## config.mk

```make
export PLATFORM = asap7
export DESIGN_NAME = xoodoo_state_shares_reg_flat
export DESIGN_NICKNAME = d
export VERILOG_FILES = /design/src/rtl/xoodoo_sca_pkg.sv /design/src/rtl/xoodoo_state_shares_reg_if.sv /design/src/rtl/xoodoo_lane_update.sv /design/src/rtl/xoodoo_state_shares_reg.sv /design/src/flat_wrapper.sv
export SDC_FILE = /design/constraint.sdc
export NUM_CORES = 2
export LEC_CHECK = 0
export ABC_AREA = 1
export BUFFER_PORTS_ARGS = -buffer_cell BUFx4_ASAP7_75t_R
export CAP_MARGIN = 20
export CORE_AREA = 1 1 63.9 64.1
export CORNER = WC
export CTS_CLUSTER_SIZE = 8
export DETAILED_ROUTE_END_ITERATION = 8
export DIE_AREA = 0 0 64.9 65.1
export SETUP_SLACK_MARGIN = 5.0
export SYNTH_ARGS = -nofsm -noshare
export SYNTH_HDL_FRONTEND = slang
export SYNTH_HIERARCHICAL = 1
export SYNTH_MINIMUM_KEEP_SIZE = 0
export SYNTH_SLANG_ARGS = --single-unit
```

## constraint.sdc

```tcl
# times in ps, capacitances in fF
create_clock -name clk -period 740 [get_ports clk]
set_input_delay 0 -clock clk [delete_from_list [all_inputs] [get_ports clk]]
set_output_delay 0 -clock clk [all_outputs]
set_load 2 [all_outputs]
```

## src/rtl/xoodoo_sca_pkg.sv

```systemverilog
// xoodoo_sca_pkg: shared defaults, state/word packing helpers and FSM encoding for the masked Xoodoo state register
package xoodoo_sca_pkg;
  localparam int NSHARES_DEF = 2;
  localparam int LANES_DEF = 12;
  localparam int LANE_W_DEF = 32;
  localparam int DOM_LANE_DEF = 11;
  typedef enum logic {IDLE, PERM} state_t;
  function automatic int lane_off(int s, int l, int lanes, int w);
    return (s * lanes + l) * w;
  endfunction
  function automatic int share_off(int s, int w);
    return s * w;
  endfunction
endpackage

```

## src/rtl/xoodoo_state_shares_reg_if.sv

```systemverilog
// xoodoo_state_shares_reg_if: word-serial absorb/squeeze beat channel
// Signals: word_valid/word_ready handshake, word_data (share s at [s*LANE_W +: LANE_W]),
// word_be byte enables, word_ovw (1 overwrite, 0 XOR), word_last (burst end, index returns to 0).
interface xoodoo_state_shares_reg_if #(
  parameter int NSHARES = 2,
  parameter int LANE_W = 32
);
  logic word_valid;
  logic word_ready;
  logic [NSHARES*LANE_W-1:0] word_data;
  logic [LANE_W/8-1:0] word_be;
  logic word_ovw;
  logic word_last;
  modport master(output word_valid, word_data, word_be, word_ovw, word_last, input word_ready);
  modport slave(input word_valid, word_data, word_be, word_ovw, word_last, output word_ready);
endinterface

```

## src/rtl/xoodoo_lane_update.sv

```systemverilog
// xoodoo_lane_update: next value of one lane (all shares) for a beat, domain XOR and optional share refresh
// Ports: cur/nxt lane shares (share s at [s*LANE_W +: LANE_W]); beat = accepted beat targets this lane;
// data/be/ovw beat payload; dom_en/domain domain XOR into the last share; rand_i only with SHARE_REFRESH_EN.
module xoodoo_lane_update
  import xoodoo_sca_pkg::*;
#(
  parameter int NSHARES = NSHARES_DEF,
  parameter int LANE_W = LANE_W_DEF
) (
  input  logic [NSHARES*LANE_W-1:0]     cur,
  input  logic                          beat,
  input  logic [NSHARES*LANE_W-1:0]     data,
  input  logic [LANE_W/8-1:0]           be,
  input  logic                          ovw,
  input  logic                          dom_en,
  input  logic [LANE_W-1:0]             domain,
`ifdef SHARE_REFRESH_EN
  input  logic [(NSHARES-1)*LANE_W-1:0] rand_i,
`endif
  output logic [NSHARES*LANE_W-1:0]     nxt
);
  localparam int LAST = (NSHARES - 1) * LANE_W;
  always_comb begin
    nxt = cur;
    for (int s = 0; s < NSHARES; s++)
      for (int b = 0; b < LANE_W / 8; b++)
        if (beat && be[b])
          nxt[share_off(s, LANE_W) + 8*b +: 8] = ovw ? data[share_off(s, LANE_W) + 8*b +: 8]
                                                     : cur[share_off(s, LANE_W) + 8*b +: 8] ^ data[share_off(s, LANE_W) + 8*b +: 8];
`ifdef SHARE_REFRESH_EN
    // each mask word enters one share and the last share, so the unmasked value is preserved
    if (beat)
      for (int s = 0; s < NSHARES - 1; s++) begin
        nxt[share_off(s, LANE_W) +: LANE_W] ^= rand_i[share_off(s, LANE_W) +: LANE_W];
        nxt[LAST +: LANE_W] ^= rand_i[share_off(s, LANE_W) +: LANE_W];
      end
`endif
    if (dom_en) nxt[LAST +: LANE_W] ^= domain;
  end
endmodule

```

## src/rtl/xoodoo_state_shares_reg.sv

```systemverilog
// xoodoo_state_shares_reg: N-share masked Xoodoo state register with word-serial absorb/squeeze port
// Ports: clk; rst_n sync active-low reset; init clears state/index; perm_load/perm_state_in capture
// permutation output (busy while held); perm_state_out full state (share s lane l at [(s*LANES+l)*LANE_W]);
// idx_load/idx_in explicit lane index; w beat channel (slave); domain_valid/domain_i domain XOR into the
// last share of DOM_LANE; word_out shares of the current lane; cur_idx; busy.
// Optional feature macro SHARE_REFRESH_EN adds rand_i and refreshes the masking on every accepted beat.
module xoodoo_state_shares_reg
  import xoodoo_sca_pkg::*;
#(
  parameter int NSHARES = NSHARES_DEF,
  parameter int LANES = LANES_DEF,
  parameter int LANE_W = LANE_W_DEF,
  parameter int IDX_W = 4,
  parameter int DOM_LANE = DOM_LANE_DEF
) (
  input  logic                              clk,
  input  logic                              rst_n,
  input  logic                              init,
  input  logic                              perm_load,
  input  logic [NSHARES*LANES*LANE_W-1:0]   perm_state_in,
  output logic [NSHARES*LANES*LANE_W-1:0]   perm_state_out,
  input  logic                              idx_load,
  input  logic [IDX_W-1:0]                  idx_in,
  xoodoo_state_shares_reg_if.slave          w,
  input  logic                              domain_valid,
  input  logic [LANE_W-1:0]                 domain_i,
`ifdef SHARE_REFRESH_EN
  input  logic [(NSHARES-1)*LANE_W-1:0]     rand_i,
`endif
  output logic [NSHARES*LANE_W-1:0]         word_out,
  output logic [IDX_W-1:0]                  cur_idx,
  output logic                              busy
);
  state_t state_q, state_d;
  logic [NSHARES*LANES*LANE_W-1:0] st_q, st_d;
  logic [IDX_W-1:0] idx_d;
  logic accept, dom_ok;
  assign w.word_ready = rst_n & ~init & ~perm_load & ~busy & ~idx_load;
  assign accept = w.word_valid & w.word_ready;
  assign dom_ok = domain_valid & ~init & ~perm_load;
  assign busy = state_q == PERM;
  assign perm_state_out = st_q;
  always_comb state_d = (init || !perm_load) ? IDLE : PERM;
  always_comb
    idx_d = idx_load ? (({1'b0, idx_in} < (IDX_W+1)'(LANES)) ? idx_in : '0)
          : accept ? ((w.word_last || cur_idx == IDX_W'(LANES - 1)) ? '0 : cur_idx + 1'b1)
          : cur_idx;
  always_comb begin
    word_out = '0;
    for (int s = 0; s < NSHARES; s++)
      word_out[share_off(s, LANE_W) +: LANE_W] = st_q[lane_off(s, int'(cur_idx), LANES, LANE_W) +: LANE_W];
  end
  for (genvar l = 0; l < LANES; l++) begin : g_lane
    logic [NSHARES*LANE_W-1:0] cur, nxt;
    for (genvar s = 0; s < NSHARES; s++) begin : g_sh
      assign cur[s*LANE_W +: LANE_W] = st_q[lane_off(s, l, LANES, LANE_W) +: LANE_W];
      assign st_d[lane_off(s, l, LANES, LANE_W) +: LANE_W] = nxt[s*LANE_W +: LANE_W];
    end
    xoodoo_lane_update #(.NSHARES(NSHARES), .LANE_W(LANE_W)) u_lane (
      .cur    (cur),
      .beat   (accept && cur_idx == IDX_W'(l)),
      .data   (w.word_data),
      .be     (w.word_be),
      .ovw    (w.word_ovw),
      .dom_en (dom_ok && l == DOM_LANE),
      .domain (domain_i),
`ifdef SHARE_REFRESH_EN
      .rand_i (rand_i),
`endif
      .nxt    (nxt)
    );
  end
  always_ff @(posedge clk)
    if (!rst_n) state_q <= IDLE;
    else state_q <= state_d;
  always_ff @(posedge clk)
    if (!rst_n) begin
      st_q <= '0;
      cur_idx <= '0;
    end else begin
      st_q <= init ? '0 : perm_load ? perm_state_in : st_d;
      cur_idx <= init ? '0 : perm_load ? cur_idx : idx_d;
    end
endmodule
```

## src/flat_wrapper.sv

```systemverilog
// flat-port wrapper written by rule: the top's interface ports become plain ports
module xoodoo_state_shares_reg_flat import xoodoo_sca_pkg::*;
#(
  parameter int NSHARES = NSHARES_DEF,
  parameter int LANES = LANES_DEF,
  parameter int LANE_W = LANE_W_DEF,
  parameter int IDX_W = 4,
  parameter int DOM_LANE = DOM_LANE_DEF
)
  (clk, rst_n, init, perm_load, perm_state_in, perm_state_out, idx_load, idx_in, domain_valid, domain_i, word_out, cur_idx, busy, w_word_valid, w_word_data, w_word_be, w_word_ovw, w_word_last, w_word_ready);
  xoodoo_state_shares_reg_if #(.NSHARES(NSHARES), .LANE_W(LANE_W)) w_i ();
  input  logic clk;
  input  logic rst_n;
  input  logic init;
  input  logic perm_load;
  input  logic [NSHARES*LANES*LANE_W-1:0] perm_state_in;
  output logic [NSHARES*LANES*LANE_W-1:0] perm_state_out;
  input  logic idx_load;
  input  logic [IDX_W-1:0] idx_in;
  input  logic domain_valid;
  input  logic [LANE_W-1:0] domain_i;
  output logic [NSHARES*LANE_W-1:0] word_out;
  output logic [IDX_W-1:0] cur_idx;
  output logic busy;
  input wire logic [$bits(w_i.word_valid)-1:0] w_word_valid;
  input wire logic [$bits(w_i.word_data)-1:0] w_word_data;
  input wire logic [$bits(w_i.word_be)-1:0] w_word_be;
  input wire logic [$bits(w_i.word_ovw)-1:0] w_word_ovw;
  input wire logic [$bits(w_i.word_last)-1:0] w_word_last;
  output wire logic [$bits(w_i.word_ready)-1:0] w_word_ready;
  assign w_i.word_valid = w_word_valid;
  assign w_i.word_data = w_word_data;
  assign w_i.word_be = w_word_be;
  assign w_i.word_ovw = w_word_ovw;
  assign w_i.word_last = w_word_last;
  assign w_word_ready = w_i.word_ready;
  xoodoo_state_shares_reg #(.NSHARES(NSHARES), .LANES(LANES), .LANE_W(LANE_W), .IDX_W(IDX_W), .DOM_LANE(DOM_LANE)) u_core (.clk(clk), .rst_n(rst_n), .init(init), .perm_load(perm_load), .perm_state_in(perm_state_in), .perm_state_out(perm_state_out), .idx_load(idx_load), .idx_in(idx_in), .w(w_i), .domain_valid(domain_valid), .domain_i(domain_i), .word_out(word_out), .cur_idx(cur_idx), .busy(busy));
endmodule
```

# Yosys cells after proc, flatten, opt, wreduce, memory -nomap -nowiden
# Index checks and enable logic that the tools add are counted.
# op_classes
n_addsub	2
n_mul	0
div	0
magnitude_cmp	1
n_eq_ne	11
shifts	2
n_mux	199
bitwise	109
n_reduce_logical	115
# ops
cell	count
2-to-1 mux 8 bit	192
2-to-1 mux 768 bit	1
indexed part select 768 x 10 -> 32 bit	1
indexed part select 768 x 32 -> 32 bit	1
XOR 8 bit	96
nonzero test 2 bit	49
logical AND 1 bit	60
2-to-1 mux 32 bit	1
XOR 32 bit	1
equality test 4 x 3 -> 1 bit (second input constant)	4
equality test 4 bit (second input constant)	4
2-to-1 mux 4 bit	4
equality test 4 x 2 -> 1 bit (second input constant)	2
AND 1 bit	7
adder 4 x 4 -> 5 bit (first input constant)	1
NOT 1 bit	5
adder 4 x 1 -> 4 bit (second input constant)	1
equality test 4 x 1 -> 1 bit (second input constant)	1
zero test 4 bit	1
< comparator 4 bit (second input constant)	1
logical OR 1 bit	2
AND reduction 2 bit	1
OR reduction 2 bit	1
zero test 1 bit	1
2-to-1 mux 1 bit	1
# totals
reg_bits	773
latchBits	0
ramBits	0
mem_bits_ro	0
inputBits	881
out_inout_bits	838
n_memories	0

# Logic depth before layout (Yosys ltp)
# depth
depth_word	12
ltp_mapped	14
ltp_nobuf	11

# Hierarchy
# Netlist, hierarchy kept.
# modules_own_cells
module	instances	cells_per_inst	area_each_um2	seq_area_each_um2
xoodoo_lane_update	12	526	57.124	0.000
xoodoo_state_shares_reg	1	3467	495.939	225.407

# Worst setup path before layout
# Ideal clock, no wire load.
# synth_timing
kind	reg-to-reg
from	register u_core.cur_idx[1]
to	register u_core.st_q[520], in the netlist u_core/perm_state_out[520]
setup_time_ps	29.4
arrival_ps	530.8
setup_slack_ps	179.9
path_stages_with_launch	13
n_path_buf	5
period_less_slack_ps	560.1
cell_sequence	DFFHQNx1 -> AND2x2 -> BUFx3 -> BUFx2 -> AND3x1 -> BUFx12f -> BUFx12f -> BUFx12f -> NAND3x1 -> NOR2x1 -> OAI21x1 -> NAND2x1 -> AO22x1
# synth_between
elab_chain_len	4
# synth_rtl
element	line	source
start, declared	xoodoo_state_shares_reg.sv:31	output logic [IDX_W-1:0] cur_idx,
start signal, assigned	xoodoo_state_shares_reg.sv:82	cur_idx <= init ? '0 : perm_load ? cur_idx : idx_d;
equality test 4 x 3 -> 1 bit	xoodoo_state_shares_reg.sv:61	.beat (accept && cur_idx == IDX_W'(l)),
logical AND 1 bit	xoodoo_state_shares_reg.sv:61	
logical AND 1 bit	xoodoo_lane_update.sv:27	if (beat && be[b])
nonzero test 2 bit (no source line)	n/a	
end signal, assigned	xoodoo_state_shares_reg.sv:81	st_q <= init ? '0 : perm_load ? perm_state_in : st_d;
end, declared	xoodoo_state_shares_reg.sv:35	logic [NSHARES*LANES*LANE_W-1:0] st_q, st_d;
# No other way between the ends.
# A chain may end at the register's enable or synchronous reset.

# Worst setup path in the final report
# layout_timing
from	register u_core.cur_idx[0]
to	register u_core.st_q[123], in the netlist u_core/perm_state_out[123]
# layout_between
elab_chain_len	4
# layout_rtl
element	line
equality test 4 x 2 -> 1 bit	xoodoo_state_shares_reg.sv:61
logical AND 1 bit	xoodoo_state_shares_reg.sv:61
logical AND 1 bit	xoodoo_lane_update.sv:27
nonzero test 2 bit (no source line)	n/a
# No other way between the ends.

==> qor.txt <==
===========================================================================
Average wire per cell in the routed design                          4.02 µm
Detailed router's first-iteration violation count                      1962
Initial core utilization                                              29.9%
Number of antenna repair diodes                                           0
Yosys warning count                                                      45
DPL Wire Length                                                    48600 µm
Worst skew pair latency                                              172 ps
Total M4 wirelength after detailed routing                          8670 µm
Total GRT Usage                                                       16.9%
Endpoint kind of the worst setup timing path                      flip-flop
Global-route congestion overflow total                                    0
CTS sink cnt                                                            773
Vias post-DR                                                         130000
Unrepaired setup endpoints after global routing                        true
Slew @ Worst Pin                                                     292 ps
Post-route minimum period                                            737 ps
Maximum number of buffers from clock root to sink                         4
Cell count after synthesis                                             9779
Routed length on M2                                                20400 µm
Global-route wire length before repair                             80700 µm
Critical path startpoint category                                 flip-flop
Ratio of cells with drive above 1 in the final layout                 54.9%
Maximum fanout encountered on the critical timing path                   32
Die Wd                                                              64.9 µm
Die H                                                               65.1 µm
Yosys reg bits                                                          773
Failing checks                                                 negative hold slack
WL M3                                                              32600 µm
Antenna-violating nets left                                               0
Leakage power total                                                24300 nW
GPL Wtd Cong                                                          0.633
MaxCap Viol Count                                                         0
Count of cell instances traversed by the critical path                   10
Clock tree from TritonCTS                                             built
Power consumption                                                 0.00391 W
Commonest non-fill, non-tap cell in the layout                 BUFx2_ASAP7_75t_R
DR pass1 iterations                                                       5
Startpoint-to-endpoint class of the critical path                reg -> reg
Number of buffers added by the clock tree synthesis step                110
Number of buffers and inverters on the critical path                      5
Worst clock skew on the final layout                                20.5 ps
Worst hold path cell count                                                7
Total DRC errors in the routed layout                                     0
Worst slew margin relative to its limit                               8.74%
Clock slew at reported path FFs                                       17 ps
Minimum hold slack                                                -0.705 ps
Core outline area                                                  3950 µm²
Layout Nets                                                           16900
FMAX                                                               1360 MHz
Overall routed net length                                          67300 µm
P&R area growth vs syn                                                46.0%
Number of cell rows                                                     233
Clock root cell                                                BUFx16f_ASAP7_75t_R
Setup violations, final                                                   0
Pwr Density                                                     2270 nW/µm²
Reg2reg path depth                                                       10
Post-route clock period utilization                                   99.6%
Maximum number of pins on one net before global-route repair             99
Worst-path cell chain                                          NOR2x2 > BUFx6f > BUFx6f > BUFx2 > AND3x1 > BUFx2 > AND3x1 > XOR2x2 > AO22x2 > BUFx2
Worst hold-check path type                                        in -> reg
Final number of hold-violating endpoints                                  1
Max-slew violation total from the final report                            0
WP data required                                                     895 ps
Worst path most repeated cell                                  BUFx2_ASAP7_75t_R
Peak ir drop on the vdd network                                   0.00193 V
Synth Area per Inst                                               0.121 µm²
Most used cells in the layout excluding fill and tap cells     BUFx2_ASAP7_75t_R (4977), BUFx4_ASAP7_75t_R (1703), OAI21x1_ASAP7_75t_R (1226)
Crit-path leading delay family                                 buffers and inverters
Distinct cell type count of the synthesized netlist                      30
Number of buffers inserted by port buffering                           1718
Result of the run                                              complete, but fails checks
I/O pin count                                                          1719
Mapped Area                                                        1180 µm²
Max stage delay cell, worst path                               BUFx2_ASAP7_75t_R
Routed via count divided by cell count                                 7.79
Number of global-route vias before repair                             99200
Overall die area                                                   4220 µm²
H-tree depth reported by CTS                                              3
Fraction of the yosys area taken by sequential cells                  19.1%
Highest cell delay on the worst timing path                          136 ps
Critical path data arrival time                                      892 ps
===========================================================================
cells by family after synthesis:
| group | count (synthesis) | share of synthesized area, % |
|---|---|---|
| buffers and inverters | 1907 | 12.0 |
| xor gates and xnor gates | 385 | 5.23 |
| and+or+nand+nor | 3016 | 25.6 |
| DFF | 773 | 19.1 |
| AOI/OAI and AO/OA | 3697 | 38.2 |
| other | 1 | 0.00370 |
worst paths after layout:
check                                   from                         end  slack (ps)
setup / recovery           u_core/cur_idx[0]  u_core/perm_state_out[123]           3
hold / removal                  domain_i[10]  u_core/perm_state_out[746]        -0.7
setup reg to reg           u_core/cur_idx[0]  u_core/perm_state_out[123]           3
hold reg to reg   u_core/perm_state_out[554]  u_core/perm_state_out[554]         145
per-layer routing:
layer	vias up	GRT usage, %	share of wire [%]
M1	45600	-	-
M2	70300	33.2	30
M3	12100	35.1	49
M4	2336	6.83	13
M5	68	7.27	8.0
M6	30	0.109	0.10
M7	-	0.182	0.20
cell usage after synthesis:
cell type / instances / share of area, %
INVx1_ASAP7_75t_R: 1161 / 4.3
XOR2x2_ASAP7_75t_R: 385 / 5.2
BUFx2_ASAP7_75t_R: 244 / 1.5
AND3x1_ASAP7_75t_R: 399 / 3.0
BUFx5_ASAP7_75t_R: 37 / 0.37
BUFx12f_ASAP7_75t_R: 97 / 2.2
OAI21x1_ASAP7_75t_R: 1226 / 12
AND2x2_ASAP7_75t_R: 387 / 2.9
AO21x1_ASAP7_75t_R: 64 / 0.47
INVx3_ASAP7_75t_R: 1 / 0.0062
DFFHQNx1_ASAP7_75t_R: 773 / 19
INVx2_ASAP7_75t_R: 16 / 0.079
AOI21x1_ASAP7_75t_R: 902 / 8.9
NAND2x2_ASAP7_75t_R: 49 / 0.60
AOI22x1_ASAP7_75t_R: 224 / 2.8
NOR2x2_ASAP7_75t_R: 4 / 0.049
BUFx6f_ASAP7_75t_R: 146 / 1.8
AND2x6_ASAP7_75t_R: 48 / 0.71
OR3x1_ASAP7_75t_R: 2 / 0.015
TIELOx1_ASAP7_75t_R: 1 / 0.0037
AO22x1_ASAP7_75t_R: 377 / 4.2
AO22x2_ASAP7_75t_R: 520 / 6.4
INVx4_ASAP7_75t_R: 3 / 0.022
NAND2x1_ASAP7_75t_R: 868 / 6.4
BUFx4_ASAP7_75t_R: 36 / 0.31
OA21x2_ASAP7_75t_R: 384 / 3.3
NOR2x1_ASAP7_75t_R: 837 / 6.2
BUFx4f_ASAP7_75t_R: 79 / 0.78
NAND3x1_ASAP7_75t_R: 422 / 5.7
BUFx3_ASAP7_75t_R: 87 / 0.64
where the power goes:
| group | switching (W) | internal, W |
|---|---|---|
| Combinational | 0.000613 | 0.000575 |
| Clock | 0.000501 | 0.00116 |
| Sequential | 0.0000113 | 0.00103 |
| Total | 0.00113 | 0.00277 |
worst register-to-register path: cells and delay by family, from the launching register on:
kind,cells,stage delay [ps]
AO/OA/AOI/OAI,1,40
XOR/XNOR,1,45
buffers and inverters,5,274
flip-flops,1,131
AND/OR/NAND/NOR,3,231
repair_timing:
item / in CTS / in global routing
cloned: 6 / 1
hold buffers: 2379 / 2459
setup endpoints to repair: 64 / 49
endpoints found under the hold margin: 773 / 706
setup buffers: 10 / 11
pin swaps: 45 / 81
gates resized for setup: 92 / 56
registers in the layout (all words and copies together), names as in the netlist:
register               count
u_core/perm_state_out    768
u_core/cur_idx             4
u_core/busy                1
through the flow:
step,utilization (%),TNS [ps],setup slack [ps],area [µm²],instances
after floorplan,-,0,180,1180,9789
after global placement,33.2,0,59.8,1310,11700
after detailed placement,33.2,0,58.7,1310,11700
after CTS,39.0,-3.32,-2.96,1540,14300
after global routing,43.6,-137,-17.6,1720,16700
final,43.6,0,3.07,1720,16700
cell type report:
class / count / area, µm²
Clock buffer: 125 / 48.3
Tie cell: 11 / 0.481
Tap cell: 701 / 20.4
Inverter: 1181 / 52.5
Fill cell: 17700 / 2230
Sequential cell: 773 / 225
Timing Repair Buffer: 6847 / 561
Multi-Input combinational cell: 7098 / 816
Clock inverter: 2 / 0.816
Power figures use the tool's default switching activity.
